[src/rtl/seg7_scan_driver.sv]
// -----------------------------------------------------------------------------
// seg7_scan_driver
//
// Converts an unsigned binary value to DIGITS BCD digits with a sequential
// shift-add-3 (double-dabble) engine. It then time-multiplexes the digits onto
// one shared, active-high 7-segment bus using a one-hot digit enable.
//
// Parameters
//   DIGITS    number of display digits (1..8); digit 0 is least significant
//   BIN_W     width of bin_in (1..27)
//   SCAN_DIV  clk cycles each digit stays enabled (>= 1)
//
// Ports
//   clk     in   system clock, rising edge
//   rst     in   synchronous reset, active-high
//   bin_in  in   value to display, captured when load & ready
//   load    in   conversion request; ignored while ready is low
//   ready   out  idle and able to accept load
//   seg     out  segments {a,b,c,d,e,f,g}, a = bit 6, registered
//   dig_en  out  one-hot digit enable, registered
//   ovf     out  displayed value does not fit in DIGITS digits (dashes shown)
//
// Build option
//   LEADING_ZERO_BLANK_EN  when defined, digits above the most significant
//                          non-zero digit are blanked (digit 0 never is).
// -----------------------------------------------------------------------------
module seg7_scan_driver #(
  parameter int unsigned DIGITS   = 4,
  parameter int unsigned BIN_W    = 14,
  parameter int unsigned SCAN_DIV = 1000
) (
  input  logic              clk,
  input  logic              rst,
  input  logic [BIN_W-1:0]  bin_in,
  input  logic              load,
  output logic              ready,
  output logic [6:0]        seg,
  output logic [DIGITS-1:0] dig_en,
  output logic              ovf
);

  // One spare bit above the top nibble catches values >= 10^DIGITS.
  localparam int unsigned BCD_W = 4 * DIGITS + 1;
  localparam int unsigned CNT_W = $clog2(BIN_W + 1);
  localparam int unsigned PRE_W = (SCAN_DIV > 1) ? $clog2(SCAN_DIV) : 1;
  localparam int unsigned IDX_W = (DIGITS > 1) ? $clog2(DIGITS) : 1;

  localparam logic [CNT_W-1:0]  LAST_ITER = CNT_W'(BIN_W - 1);
  localparam logic [PRE_W-1:0]  PRE_LAST  = PRE_W'(SCAN_DIV - 1);
  localparam logic [IDX_W-1:0]  IDX_LAST  = IDX_W'(DIGITS - 1);
  localparam logic [DIGITS-1:0] DIG_ONE   = DIGITS'(1);
  localparam logic [6:0]        SEG_DASH  = 7'h01;
  localparam logic [6:0]        SEG_BLANK = 7'h00;

  typedef enum logic [1:0] {
    S_IDLE   = 2'd0,
    S_CONV   = 2'd1,
    S_COMMIT = 2'd2
  } state_e;

  state_e state_q, state_d;

  logic do_accept;
  logic do_shift;
  logic do_commit;

  logic [BIN_W-1:0]  bin_q;
  logic [BCD_W-1:0]  bcd_q;
  logic [BCD_W-1:0]  bcd_adj;
  logic [CNT_W-1:0]  iter_q;
  logic              sticky_q;

  logic [DIGITS-1:0][3:0] disp_q;
  logic                   ovf_q;
  logic                   digit_blank;

  logic [PRE_W-1:0]  presc_q;
  logic [IDX_W-1:0]  idx_q;
  logic [6:0]        seg_d;
  logic [6:0]        seg_q;
  logic [DIGITS-1:0] dig_en_q;

  // ---------------------------------------------------------------------------
  // Conversion FSM: state register, next-state logic, output decode.
  // ---------------------------------------------------------------------------
  // NOTE: clocked blocks use non-blocking (<=) so every register samples the
  // pre-edge value of the others, independent of block evaluation order.
  always_ff @(posedge clk) begin
    if (rst) state_q <= S_IDLE;
    else     state_q <= state_d;
  end

  // NOTE: every combinational output is given a default before the case, so
  // no path leaves it unassigned and no latch is inferred.
  always_comb begin
    state_d = state_q;
    unique case (state_q)
      S_IDLE:   if (load)                 state_d = S_CONV;
      S_CONV:   if (iter_q == LAST_ITER)  state_d = S_COMMIT;
      S_COMMIT:                           state_d = S_IDLE;
      default:                            state_d = S_IDLE;
    endcase
  end

  always_comb begin
    ready     = 1'b0;
    do_accept = 1'b0;
    do_shift  = 1'b0;
    do_commit = 1'b0;
    unique case (state_q)
      S_IDLE: begin
        ready     = 1'b1;
        do_accept = load;
      end
      S_CONV:   do_shift  = 1'b1;
      S_COMMIT: do_commit = 1'b1;
      default: ;
    endcase
  end

  // ---------------------------------------------------------------------------
  // Double-dabble engine: add 3 to each nibble >= 5, then shift in the MSB.
  // Any bit pushed out of the spare top bit marks the value as overflowing.
  // ---------------------------------------------------------------------------
  always_comb begin
    bcd_adj = bcd_q;
    for (int i = 0; i < DIGITS; i++) begin
      if (bcd_q[4*i +: 4] >= 4'd5) bcd_adj[4*i +: 4] = bcd_q[4*i +: 4] + 4'd3;
    end
  end

  // NOTE: the conversion datapath has no reset; it is fully reinitialised on
  // every accept and never observed outside CONV/COMMIT. Only state and the
  // visible display buffer need a reset value.
  always_ff @(posedge clk) begin
    if (do_accept) begin
      bin_q    <= bin_in;
      bcd_q    <= '0;
      iter_q   <= '0;
      sticky_q <= 1'b0;
    end else if (do_shift) begin
      bcd_q    <= {bcd_adj[BCD_W-2:0], bin_q[BIN_W-1]};
      bin_q    <= bin_q << 1;
      iter_q   <= iter_q + 1'b1;
      sticky_q <= sticky_q | bcd_adj[BCD_W-1];
    end
  end

  // Display buffer: loaded in one clock at COMMIT, so no partial value is seen.
  always_ff @(posedge clk) begin
    if (rst) begin
      disp_q <= '0;
      ovf_q  <= 1'b0;
    end else if (do_commit) begin
      disp_q <= bcd_q[4*DIGITS-1:0];
      ovf_q  <= sticky_q | bcd_q[BCD_W-1];
    end
  end

`ifdef LEADING_ZERO_BLANK_EN
  logic [DIGITS-1:0] blank_d;
  logic [DIGITS-1:0] blank_q;
  logic              upper_zero;

  // A digit is blanked when it and every digit above it are zero.
  always_comb begin
    blank_d    = '0;
    upper_zero = 1'b1;
    for (int i = DIGITS - 1; i >= 1; i--) begin
      upper_zero = upper_zero && (bcd_q[4*i +: 4] == 4'd0);
      blank_d[i] = upper_zero;
    end
  end

  // Reset matches the mask of the all-zero buffer (a single "0").
  always_ff @(posedge clk) begin
    if (rst)            blank_q <= ~DIG_ONE;
    else if (do_commit) blank_q <= blank_d;
  end

  assign digit_blank = blank_q[idx_q];
`else
  assign digit_blank = 1'b0;
`endif

  // ---------------------------------------------------------------------------
  // Scan: prescaler paces the digit index; seg/dig_en are registered from it.
  // ---------------------------------------------------------------------------
  function automatic logic [6:0] seg_of(input logic [3:0] d);
    case (d)
      4'd0:    return 7'h7E;
      4'd1:    return 7'h30;
      4'd2:    return 7'h6D;
      4'd3:    return 7'h79;
      4'd4:    return 7'h33;
      4'd5:    return 7'h5B;
      4'd6:    return 7'h5F;
      4'd7:    return 7'h70;
      4'd8:    return 7'h7F;
      4'd9:    return 7'h7B;
      default: return SEG_BLANK;
    endcase
  endfunction

  always_comb begin
    if (ovf_q)            seg_d = SEG_DASH;
    else if (digit_blank) seg_d = SEG_BLANK;
    else                  seg_d = seg_of(disp_q[idx_q]);
  end

  always_ff @(posedge clk) begin
    if (rst) begin
      presc_q  <= '0;
      idx_q    <= '0;
      seg_q    <= SEG_BLANK;
      dig_en_q <= '0;
    end else begin
      seg_q    <= seg_d;
      dig_en_q <= DIG_ONE << idx_q;
      if (presc_q == PRE_LAST) begin
        presc_q <= '0;
        idx_q   <= (idx_q == IDX_LAST) ? '0 : idx_q + 1'b1;
      end else begin
        presc_q <= presc_q + 1'b1;
      end
    end
  end

  assign seg    = seg_q;
  assign dig_en = dig_en_q;
  assign ovf    = ovf_q;

endmodule

[config.mk]
export PLATFORM = asap7
export DESIGN_NAME = seg7_scan_driver
export DESIGN_NICKNAME = d
export VERILOG_FILES = /design/src/rtl/seg7_scan_driver.sv
export SDC_FILE = /design/constraint.sdc
export NUM_CORES = 1
export LEC_CHECK = 0
export BUFFER_PORTS_ARGS = -buffer_cell BUFx2_ASAP7_75t_R
export CORE_MARGIN = 1
export CORE_UTILIZATION = 60
export CORNER = BC
export DETAILED_ROUTE_END_ITERATION = 8
export HOLD_SLACK_MARGIN = 10.0
export PLACE_DENSITY = 0.84
export SLEW_MARGIN = 20
export SYNTH_ARGS = -nofsm -noshare
export SYNTH_HDL_FRONTEND = slang
export SYNTH_SLANG_ARGS = --single-unit
[constraint.sdc]
# times in ps, capacitances in fF
create_clock -name clk -period 330 [get_ports clk]
set_input_delay 16.5 -clock clk [delete_from_list [all_inputs] [get_ports clk]]
set_output_delay 16.5 -clock clk [all_outputs]
set_load 10 [all_outputs]
[After elaboration in Yosys (flattened, before gate mapping)]
Memories as Yosys holds them, arrays and structs flattened.
Cells that the tools add are included.
Widths: inputs -> output; s select.
Storage, ports and cells
  output and inout port bits: 13
  register bits: 78
  memories: 1
  memory bits (read-only): 112
Memory list
  (no name shown): depth 16, width 7, read ports 1, clocked after Yosys merged registers in 0, write ports 0, line 190  | case (d)
Operators by class
  bitwise operators: 1
  order comparisons: 5
  reductions and logical operators: 5
  $add $sub $neg: 7
  shifts and indexed selects: 1
  equality and inequality tests: 7
  muxes and demuxes: 17
Operators with widths (number)
  $mux 14: 2
  $mux 4: 5
  $add 4x2->4 const B: 4
  $ge 4x3->1 const B: 4
  $add 10x1->10 const B: 1
  $eq 10x10->1 const B: 1
  $bmux 4 s2: 1
  $mux 2: 3
  $mux 1: 5
  $add 4x1->4 const B: 1
  $eq 2x2->1 const B: 2
  $eq 4x4->1 const B: 1
  $ne 2x2->1 const B: 2
  $pmux 2 s2: 1
  $reduce_or 2->1: 2
  $shl 1x2->4 const A: 1
  $lt 2x3->1 const B: 1
  $add 2x1->2 const B: 1
  $eq 2x1->1 const B: 1
  $logic_not 2->1: 1
  $reduce_and 2->1: 1
  $reduce_bool 2->1: 1
  $or 1x1->1: 1

[Logic depth before layout (Yosys ltp)]
Gate-level depths: netlist (run 1).
  depth after elaboration: 4
  depth in mapped cells: 7
  gate-level depth less buffers: 5

[Least setup slack after synthesis (run 1)]
OpenSTA, ideal clock, no wires.
  path type: reg2reg
  from: reg presc_q[0]
  to: reg presc_q[9]
  required time: 315.1 ps
  data arrival time: 183.1 ps
  stages on the path, launching flop included: 6
  path slack: 132.0 ps
  buffers on the path: 0
  setup time: 14.9 ps
  period minus slack after synthesis: 198.0 ps
  path through: DFFHQNx1 -> OR4x1 -> OR3x1 -> OR4x1 -> XOR2x2 -> AND2x4
Between the ends
  cells in the longest elaborated chain, start to end: 2
  elaborated cells between the ends (all ways): 3
  classes of those cells: add/sub: 1; eq/ne: 1; reduce/logical: 1
Ends and longest elaborated chain
  start: declaration: line 77  | logic [PRE_W-1:0] presc_q;
  start signal: assignment: line 224  | presc_q <= presc_q + 1'b1;
  parallel branches: the longest is 2 deep, another holds $add 10x1->10
Several ways; the timed one is not identified.
A chain may end at the register's enable or synchronous reset.

[Worst setup path after layout (run 1)]
  from: reg state_q[0]
  to: reg iter_q[3]
Between the ends
  cells in the longest elaborated chain, start to end: 2
  elaborated cells between the ends (all ways): 4
  classes of those cells: eq/ne: 1; mux: 2; reduce/logical: 1
Ends and longest elaborated chain
  start: declaration: line 61  | state_e state_q, state_d;
  start signal: assignment: line 90  | else state_q <= state_d;
  $eq 2x1->1 / $logic_not 2->1 (equally long branches): line 110  | unique case (state_q)
  $mux 1: line 110
  end signal: assignment: line 144  | iter_q <= iter_q + 1'b1;
  end: declaration: line 70  | logic [CNT_W-1:0] iter_q;
Parallel ways exist; a longest one is shown, timed or not.

==> metrics.cfg, run 1 <==
[layout]
multiInputGateArea_um2=25.41
fillers=395
area_delta_synth_final_pct=12.68
nets=477
final_util_pct=69.58
drive_gt1_share_pct=34.19
register_area_um2=22.74
layout.cells.non_filler=533
n_antenna_cell=0

[setup_path]
cp-end-kind=flip-flop
crit_path_max_fanout=15
worstSetupPathType=flip-flop to flip-flop
worstPathRequired_ps=372
critPathLaunchType=flip-flop
worstPathArrival_ps=282

[global_route]
busiest_layer=M2
grt.overflow.total=0
grt_start_max_net_pins=28
grt_pass1_wl_um=1484
grt_usage_pct=8.895
m3_usage_pct=18.72
grt_pass1_vias=3392
grt_util_m4_pct=2.172
grt_use_m2_pct=19.25

[drt]
drt_first_iter_violations=166
wl_m3_um=455
dr.pass1.iters=4
wl_per_cell_um=1.664
viasPerCell=6.769
wl_um=887
num_vias=3608
drc=0
drtAntennaViolNets=0
routed-wl-m4_um=68
drt-m2-wl_um=326

[synthesis]
synth_cell_types=29
synth_ff_type=DFFHQNx1
synth-seq-area-share_pct=43.20
synth.top_cell.area_share_pct=43.20
synthCells=406
synth_most_common_cell=DFFHQNx1
syn_avg_cell_area_um2=0.1297
synthTopCellsByCount=DFFHQNx1 (78), INVx1 (60), AO21x1 (37)
synth_top_area_cell=DFFHQNx1
synth_area_leaders=DFFHQNx1 (43%), OA211x2 (6.2%), AO21x1 (6.1%)
synth_area_um2=52.65
ys_warn_count=1
synthArstFlopShare_pct=0
synth_nets=423
ys_ff_latch=78

[cts]
tritoncts=built
cts_setup_buffers=0
cts_buffers=9
clkTransAtPathRegs_ps=32
cts_sinks=78
cts_root_buf=BUFx2
clockBufferDepth=2
htree_levels=3
clock_latency_ps=49

[placement]
dpl.cell_count=482
pre_cts_slack_ps=91.07
io_buffers=29
gp_congestion=0.5313
dp_hpwl_um=590.9

[die]
row_count=34
die_w_um=11.37
die_h_um=11.37
die_area_um2=129.2
initial_core_util_pct=61.75
coreArea_um2=85.26
ios=30

[status]
outcome=complete, no violations

[sta]
tns_ps=0
rsz0062_at_grt=no
drv_slew=0
setup_viol=0
finClkSkew_ps=4.904
tightestPinTransition_ps=121.3
hold_viol=0
timing.slew.headroom_pct=62.09
fmax_mhz=4170
min_period_ps=239.8
fin_ws_ps=90.21
period_share_pct=72.66

[worst_hold_path]
hold_path_class=input port to flip-flop

[power]
p_leak_nw=36.63
power_uw=731.3
vdd_drop_max_uv=4141
p_per_area_nw_per_um2=12330

[job]
maxCapViolCount=0

-- flip-flops by register name, indices dropped and copies added (netlist names) --
signal and count:
ovf 1, state_q 2, seg 7, presc_q 10, iter_q 4, dig_en 4, sticky_q 1, bcd_q 17
bin_q 14, disp_q 16, idx_q 2
-- final timing paths --
| path | from | end | slack [ps] | depth (start not counted) |
|---|---|---|---|---|
| worst min-delay path | bin_in[2] | bin_q[2]$_DFFE_PP_ | 13 | 5 |
| worst max register to register | state_q[0]$_SDFFE_PP0P_ | iter_q[3]$_SDFFE_PP0P_ | 90 | 6 |
| worst max-delay path | state_q[0]$_SDFFE_PP0P_ | iter_q[3]$_SDFFE_PP0P_ | 90 | 6 |
| worst min register to register | bin_q[13]$_DFFE_PP_ | bcd_q[0]$_SDFFE_PP0P_ | 35 | 1 |
-- layer usage --
metal,vias to the layer above,share of wire [%]
M7,-,0
M6,0,0
M1,1503,-
M5,0,4.2
M3,190,51
M2,1886,37
M4,29,7.7
-- final cells by class --
class / instances / area share (%)
Tap cell: 68 / 3.342
Multi-Input combinational cell: 243 / 42.84
Clock inverter: 4 / 0.5407
Timing Repair Buffer: 66 / 8.159
Clock buffer: 12 / 2.163
Sequential cell: 78 / 38.34
Inverter: 62 / 4.620
-- cell usage in the layout (no fill, tap or decap), types with 2 or more instances in the layout --
master	count
INVx1	60
INVx3	3
OR4x1	8
NAND2x1	36
BUFx3	2
XNOR2x2	2
OAI21x1	10
AND2x2	22
AO21x1	37
OA21x2	8
BUFx2	74
AOI211x1	3
OAI22x1	2
OA211x2	28
OR3x1	16
AO221x1	2
AO32x1	21
OR2x2	3
AO211x2	6
AND3x1	17
XOR2x2	4
AOI21x1	3
DFFHQNx1	78
INVx2	2
NOR2x1	11
-- timing repair --
item | CTS | global route
hold buffers | 35 | 0
endpoints found under the hold margin | 24 | 0
gates resized for setup | 0 | 0
-- where the power goes --
group	total (mW)	switching (mW)	internal [mW]
clock	0.227	0.131	0.0955
combinational	0.103	0.0548	0.0486
sequential	0.401	0.0161	0.385
total	0.731	0.202	0.529
-- critical path, stage by stage, from the launching register on --
cell	delay [ps]
DFFHQNx1	56
INVx1	42
NAND2x1	30
BUFx3	29
OR4x1	33
XOR2x2	26
AND2x2	14
-- cells by family after synthesis --
logic type | after synthesis | share of synthesized area [%]
xor+xnor | 6 | 1.828
buf+inv | 85 | 8.529
compound gates | 122 | 26.86
simple gates | 115 | 19.58
flops | 78 | 43.20
-- stage by stage --
stage	hold WS, ps	instance area (um^2)
finish	12.82	59.33
global placement	30.36	55.17
global route	11.22	59.33
floorplan	11.76	52.65
detailed placement	30.80	55.17
CTS	12.33	59.33
Note: power is estimated with default switching activity, not from simulation.
==> run 2: changes to the inputs <==
- clock period: 330 -> 250 ps (I/O delays scaled with it)
==> run 2 against run 1 <==
  * Sequential share of layout area shrank 0.81 points
  * Power up 30%
  * Setup slack got worse by 50 ps
  * Sequential cell count did not move
  * Design area is 2.2% higher
  * First-iteration DRC count down 11%
  * Utilization increased by 1.5 points
  * Clock power rose by 19%
  * Highest routed layer unchanged
  * Register-to-register slack got worse by 50 ps
==> metrics.cfg, run 2 (synthesis results as in run 1) <==
[status]
outcome=complete, no violations  ; unchanged

[setup_path]
worstReg2RegStart=state_q[0]$_SDFFE_PP0P_  ; unchanged
cpMaxStageDelayCell=DFFHQNx1  ; unchanged
cp-end-kind=flip-flop  ; unchanged
cp_slowest_stage_delay_ps=45  ; was 56 ps
worstSetupPathType=flip-flop to flip-flop  ; unchanged
r2r-end=bin_q[1]$_DFFE_PP_  ; was iter_q[3]$_SDFFE_PP0P_
cp_cell_sequence=INVx1 -> NAND2x1 -> AND2x2 -> AO221x1 -> BUFx2  ; was INVx1 -> NAND2x1 -> BUFx3 -> OR4x1 -> XOR2x2 -> AND2x2
reg2reg_depth=5  ; was 6
worstPathArrival_ps=254  ; was 282 ps
r2r_slack_ps=40  ; was 90 ps
crit_path_max_fanout=17  ; was 15
worstPathRequired_ps=294  ; was 372 ps
critPathLaunchType=flip-flop  ; unchanged

[cts]
clock_latency_ps=50  ; was 49 ps
cts_root_buf=BUFx2  ; unchanged
cts_setup_buffers=0  ; unchanged
clkTransAtPathRegs_ps=35  ; was 32 ps
post_cts_resize_count=0  ; unchanged
htree_levels=3  ; unchanged
clockBufferDepth=2  ; unchanged
cts_buffers=9  ; unchanged
cts_sinks=78  ; unchanged
hold_buffers=47  ; was 35
tritoncts=built  ; unchanged

[placement]
io_buffers=29  ; unchanged
post_dp_cell_area_um2=55.61  ; was 55.17 um^2
dp_hpwl_um=621.3  ; was 590.9 um
pre_cts_slack_ps=43.27  ; was 91.07 ps
gp_congestion=0.5431  ; was 0.5313
dpl.cell_count=487  ; was 482

[die]
initial_core_util_pct=61.75  ; unchanged
coreArea_um2=85.26  ; unchanged
die_area_um2=129.2  ; unchanged
ios=30  ; unchanged
die_h_um=11.37  ; unchanged
row_count=34  ; unchanged
die_w_um=11.37  ; unchanged

[layout]
area_delta_synth_final_pct=15.12  ; was 12.68%
regMostFlops=bcd_q  ; unchanged
largest_register_ff_count=17  ; unchanged
layout_common_cells=BUFx2 (85), DFFHQNx1 (78), INVx1 (60), AO21x1 (37), NAND2x1 (36)  ; was DFFHQNx1 (78), BUFx2 (74), INVx1 (60), AO21x1 (37), NAND2x1 (36)
n_antenna_cell=0  ; unchanged
layout.cells.non_filler=550  ; was 533
mostFrequentLayoutCell=BUFx2  ; was DFFHQNx1
nets=494  ; was 477
reg_top3=bcd_q: 17 flops, disp_q: 16 flops, bin_q: 14 flops  ; unchanged
final_cell_area_um2=60.61  ; was 59.33 um^2
drive_gt1_share_pct=36.51  ; was 34.19%

[sta]
min_period_ps=210.1  ; was 239.8 ps
timing.slew.headroom_pct=74.99  ; was 62.09%
finClkSkew_ps=5.435  ; was 4.904 ps
period_share_pct=84.02  ; was 72.66%
rsz0062_at_grt=no  ; unchanged
tns_ps=0  ; unchanged
drv_slew=0  ; unchanged
fmax_mhz=4761  ; was 4170 MHz
hold_viol=0  ; unchanged
tightestPinTransition_ps=80.05  ; was 121.3 ps
setup_viol=0  ; unchanged
fin_ws_ps=39.94  ; was 90.21 ps

[drt]
wl_per_cell_um=1.742  ; was 1.664 um
num_vias=3766  ; was 3608
viasPerCell=6.847  ; was 6.769
routed-wl-m4_um=72  ; was 68 um
wl_m3_um=514  ; was 455 um
dr.pass1.iters=4  ; unchanged
drt_first_iter_violations=148  ; was 166
drt-m2-wl_um=346  ; was 326 um
drc=0  ; unchanged
wl_um=958  ; was 887 um
drtAntennaViolNets=0  ; unchanged

[job]
maxCapViolCount=0  ; unchanged

[global_route]
grt_usage_pct=9.450  ; was 8.895%
grt_start_max_net_pins=27  ; was 28
grt_pass1_wl_um=1580  ; was 1484 um
grt_pass1_vias=3571  ; was 3392
grt.overflow.total=0  ; unchanged

[power]
clkPwrFrac_pct=28.6  ; was 31.0%
seq_power_share_pct=55.8  ; was 54.8%
pwr-share-comb_pct=15.7  ; was 14.1%
p_leak_nw=37.53  ; was 36.63 nW
vdd_drop_max_uv=4866  ; was 4141 uV
internal-power_uw=654.6  ; was 529.0 uW
p_switching_uw=295.1  ; was 202.3 uW
p_sw_share_pct=31.07  ; was 27.66%
p_per_area_nw_per_um2=15670  ; was 12330 nW/um^2

[worst_hold_path]
holdPathEnd=iter_q[2]$_SDFFE_PP0P_  ; was bin_q[2]$_DFFE_PP_
hold_path_class=input port to flip-flop  ; unchanged
hold_start=load  ; was bin_in[2]
whs_path_depth=4  ; was 5

[run 2: power groups by stage]
stage / clock [mW] / sequential [mW] / combinational [mW]
final: 0.271 / 0.530 / 0.149
after global routing: 0.284 / 0.532 / 0.155
after CTS: 0.269 / 0.529 / 0.145
after detailed placement: 0 / 0.547 / 0.123
after global placement: 0 / 0.546 / 0.121
after floorplan: 0 / 0.541 / 0.111
[run 2: worst max path at each step]
| stage | start | slack [ps] | end |
|---|---|---|---|
| floorplan | presc_q[0]$_SDFF_PP0_ | 52 | presc_q[9]$_SDFF_PP0_ |
| global placement | idx_q[0]$_SDFFE_PP0P_ | 48 | seg[0]$_SDFF_PP0_ |
| detailed placement | idx_q[0]$_SDFFE_PP0P_ | 43 | seg[0]$_SDFF_PP0_ |
| CTS | idx_q[0]$_SDFFE_PP0P_ | 45 | seg[0]$_SDFF_PP0_ |
| global route | state_q[0]$_SDFFE_PP0P_ | 32 | iter_q[2]$_SDFFE_PP0P_ |
| finish | state_q[0]$_SDFFE_PP0P_ | 40 | bin_q[1]$_DFFE_PP_ |
[run 2: worst max-delay path: cells and delay by family (launching register included)]
| family | cells | cell delay [ps] |
|---|---|---|
| simple gates | 2 | 82 |
| buf+inv | 2 | 45 |
| flops | 1 | 45 |
| compound gates | 1 | 27 |
[run 2: final cells by class]
type	count	area [um^2]
clock buffer	9	0.6561
clock inverter	7	0.9185
fill	391	24.65
inverter	62	2.741
multi-input combinational	243	25.41
sequential	78	22.74
tap	68	1.983
timing repair buffer	83	6.153
[run 2: per-stage QoR]
stage               utilization (%)  hold slack [ps]  power, mW
floorplan                         -            7.765     0.6522
global placement              65.22            26.62     0.6672
detailed placement            65.22            27.00     0.6695
CTS                           71.08            12.75     0.9428
global route                  71.08            12.58     0.9709
finish                        71.08            11.93     0.9497
[run 2: per-layer routing]
| layer | global-route usage (%) | share of wire (%) | vias up |
|---|---|---|---|
| M1 | - | - | 1537 |
| M2 | 20.16 | 36 | 2008 |
| M3 | 20.92 | 54 | 195 |
| M4 | 1.916 | 7.5 | 26 |
| M5 | 2.583 | 2.6 | 0 |
| M6 | 0 | 0 | 0 |
| M7 | 0 | 0 | - |
==> run 3: changes to the inputs <==
- ABC_AREA: default -> 1
- CORE_UTILIZATION: 60 -> 54
- PLACE_DENSITY: 0.84 -> 0.8
- clock period: 250 -> 180 ps (I/O delays scaled with it)
==> run 3 against run 2 <==
  * Clock skew shrank 1.4 ps
  * Highest routed layer unchanged
  * Global-route usage shrank 1.4 points
  * First-iteration DRC count shrank 42%
  * Worst hold slack gained 0.32 ps
==> metrics.cfg, run 3 <==
[status]
outcome=complete, no violations  ; unchanged

[job]
maxCapViolCount=0  ; unchanged

[drt]
drt_first_iter_violations=86  ; was 148
wl_um=856  ; was 958 um
dr.pass1.iters=4  ; unchanged
num_vias=3586  ; was 3766
viasPerCell=6.347  ; was 6.847
wl_per_cell_um=1.515  ; was 1.742 um
drtAntennaViolNets=0  ; unchanged
drc=0  ; unchanged

[sta]
tns_ps=0  ; unchanged
rsz0062_at_grt=yes  ; was no
tightestPinTransition_ps=66.93  ; was 80.05 ps
drv_slew=0  ; unchanged
period_share_pct=96.73  ; was 84.02%
hold_viol=0  ; unchanged
fin_ws_ps=5.884  ; was 39.94 ps
min_period_ps=174.1  ; was 210.1 ps
finClkSkew_ps=4.032  ; was 5.435 ps
setup_viol=0  ; unchanged
fmax_mhz=5743  ; was 4761 MHz
timing.slew.headroom_pct=79.08  ; was 74.99%

[die]
die_w_um=11.88  ; was 11.37 um
initial_core_util_pct=55.14  ; was 61.75%
row_count=36  ; was 34
coreArea_um2=95.53  ; was 85.26 um^2
ios=30  ; unchanged
die_h_um=11.88  ; was 11.37 um
die_area_um2=141.0  ; was 129.2 um^2

[placement]
io_buffers=29  ; unchanged
post_dp_cell_area_um2=56.80  ; was 55.61 um^2
gp_congestion=0.5354  ; was 0.5431
pre_cts_slack_ps=1.479  ; was 43.27 ps
dp_hpwl_um=581.3  ; was 621.3 um

[cts]
clock_latency_ps=47  ; was 50 ps
cts_root_buf=BUFx2  ; unchanged
clkTransAtPathRegs_ps=29  ; was 35 ps
tritoncts=built  ; unchanged
cts_sinks=78  ; unchanged
cts_buffers=9  ; unchanged
clockBufferDepth=2  ; unchanged
htree_levels=3  ; unchanged

[global_route]
grt_usage_pct=8.020  ; was 9.450%
grt_start_max_net_pins=24  ; was 27
grt_pass1_wl_um=1480  ; was 1580 um
grt_pass1_vias=3481  ; was 3571
grt.overflow.total=0  ; unchanged

[synthesis]
synthTopCellsByCount=DFFHQNx1 (78), INVx1 (63), NOR2x1 (36)  ; was DFFHQNx1 (78), INVx1 (60), AO21x1 (37)
synth_cell_types=29  ; unchanged
synth.top_cell.area_share_pct=43.18  ; was 43.20%
synth-seq-area-share_pct=43.18  ; was 43.20%
synth_area_um2=52.68  ; was 52.65 um^2
synth_area_leaders=DFFHQNx1 (43%), AOI21x1 (6.9%), NOR2x1 (6.0%)  ; was DFFHQNx1 (43%), OA211x2 (6.2%), AO21x1 (6.1%)
synth_top_area_cell=DFFHQNx1  ; unchanged
synth_most_common_cell=DFFHQNx1  ; unchanged
ys_ff_latch=78  ; unchanged
syn_avg_cell_area_um2=0.1320  ; was 0.1297 um^2
synth_ff_type=DFFHQNx1  ; unchanged
synthCells=399  ; was 406
ys_warn_count=1  ; unchanged
synthArstFlopShare_pct=0  ; unchanged
synth_nets=416  ; was 423

[setup_path]
path_buf_inv=2  ; unchanged
crit_path_max_fanout=11  ; was 17
worstPathArrival_ps=210  ; was 254 ps
cp-end-kind=flip-flop  ; unchanged
worstSetupPathType=flip-flop to flip-flop  ; unchanged
cp_top_family=flip-flops  ; was simple AND/OR/NAND/NOR gates
cp_cell_sequence=BUFx6f -> OAI21x1 -> NOR2x1 -> NOR2x2 -> INVx2 -> NAND2x1 -> AOI21x1 -> AOI21x1  ; was INVx1 -> NAND2x1 -> AND2x2 -> AO221x1 -> BUFx2
cpMostUsedCell=AOI21x1
critPathLaunchType=flip-flop  ; unchanged
cpMaxStageDelayCell=DFFHQNx2  ; was DFFHQNx1
cp_slowest_stage_delay_ps=52  ; was 45 ps
worstPathRequired_ps=216  ; was 294 ps

[layout]
area_delta_synth_final_pct=18.04  ; was 15.12%
drive_gt1_share_pct=32.45  ; was 36.51%
regMostFlops=bcd_q  ; unchanged
n_antenna_cell=0  ; unchanged
largest_register_ff_count=17  ; unchanged
nets=507  ; was 494
mostFrequentLayoutCell=BUFx2  ; unchanged
layout_common_cells=BUFx2 (85), DFFHQNx1 (77), INVx1 (62), NOR2x1 (35), AO21x1 (33)  ; was BUFx2 (85), DFFHQNx1 (78), INVx1 (60), AO21x1 (37), NAND2x1 (36)
final_cell_area_um2=62.18  ; was 60.61 um^2
reg_top3=bcd_q: 17 flops, disp_q: 16 flops, bin_q: 14 flops  ; unchanged

[power]
power_mw=1.484  ; was 949.7 uW
p_per_area_nw_per_um2=23860  ; was 15670 nW/um^2
vdd_drop_max_uv=5740  ; was 4866 uV
p_leak_nw=37.16  ; was 37.53 nW

[worst_hold_path]
hold_path_class=input port to flip-flop  ; unchanged

-- run 3: cell types whose count changed after synthesis, moves of 8 or more --
cell	before	now
OR3x1	16	0
AO221x1	2	13
OA211x2	28	4
OAI21x1	10	18
NOR2x1	11	36
NAND2x1	36	18
AO32x1	21	10
BUFx2	20	11
AOI21x1	3	31
-- run 3: layout make-up --
class / count / area (um^2)
Clock buffer: 11 / 1.123
Clock inverter: 3 / 0.2187
Fill cell: 444 / 33.34
Inverter: 67 / 3.091
Multi-Input combinational cell: 240 / 25.60
Sequential cell: 78 / 22.76
Tap cell: 72 / 2.100
Timing Repair Buffer: 94 / 7.290
-- run 3: logic make-up after synthesis --
group	count (synthesis)	share of synthesized area, %
xor gates and xnor gates	9	2.740
DFF	78	43.18
and+or+nand+nor	108	19.65
AOI/OAI and AO/OA	123	26.10
buffers and inverters	81	8.331
-- run 3: power by group --
part / internal, mW / switching, mW / leakage, nW
clock network: 0.151 / 0.221 / 0.995
logic: 0.164 / 0.161 / 23.6
registers: 0.742 / 0.0456 / 12.6
total: 1.06 / 0.428 / 37.2
-- run 3: through the flow --
| stage | utilization, % | std cells | hold slack, ps |
|---|---|---|---|
| 2_1_floorplan | - | 399 | 14.20 |
| 4_1_cts | 64.48 | 559 | 10.32 |
| 5_1_grt | 65.09 | 565 | 10.43 |
| 3_5_place_dp | 59.46 | 498 | 26.22 |
| 3_3_place_gp | 59.46 | 498 | 26.24 |
| 6_report | 65.09 | 565 | 12.26 |
-- run 3: final timing paths --
kind,startpoint,to,slack [ps],cells past startpoint
worst max register to register,idx_q[0]$_SDFFE_PP0P_,seg[3]$_SDFF_PP0_,6,8
worst max-delay path,idx_q[0]$_SDFFE_PP0P_,seg[3]$_SDFF_PP0_,6,8
worst min-delay path,bin_in[12],bin_q[12]$_DFFE_PP_,12,5
worst min register to register,ovf$_SDFFE_PP0P_,ovf$_SDFFE_PP0P_,37,1
-- run 3: what timing repair did --
| action | CTS | global route |
|---|---|---|
| setup endpoints to repair | 2 | 4 |
| setup buffers | 1 | 5 |
| gates resized for setup | 1 | 2 |
| gates cloned | 0 | 0 |
| hold buffers | 46 | 1 |
| hold endpoints to repair | 35 | 1 |
| pin swaps | 0 | 2 |
-- run 3: worst min-delay path: cells and delay by family --
| family | cells | cell delay (ps) |
|---|---|---|
| AOI/OAI and AO/OA | 1 | 17 |
| buffers and inverters | 4 | 47 |
-- run 3: layer usage --
layer  track usage, %  vias to the layer above  wire length (um)
M1                  -                     1515                 -
M3              17.34                      162               444
M5              1.958                        0                14
M7                  0                        -                 0
M2              17.24                     1891               329
M4              2.297                       18                67
M6                  0                        0                 0
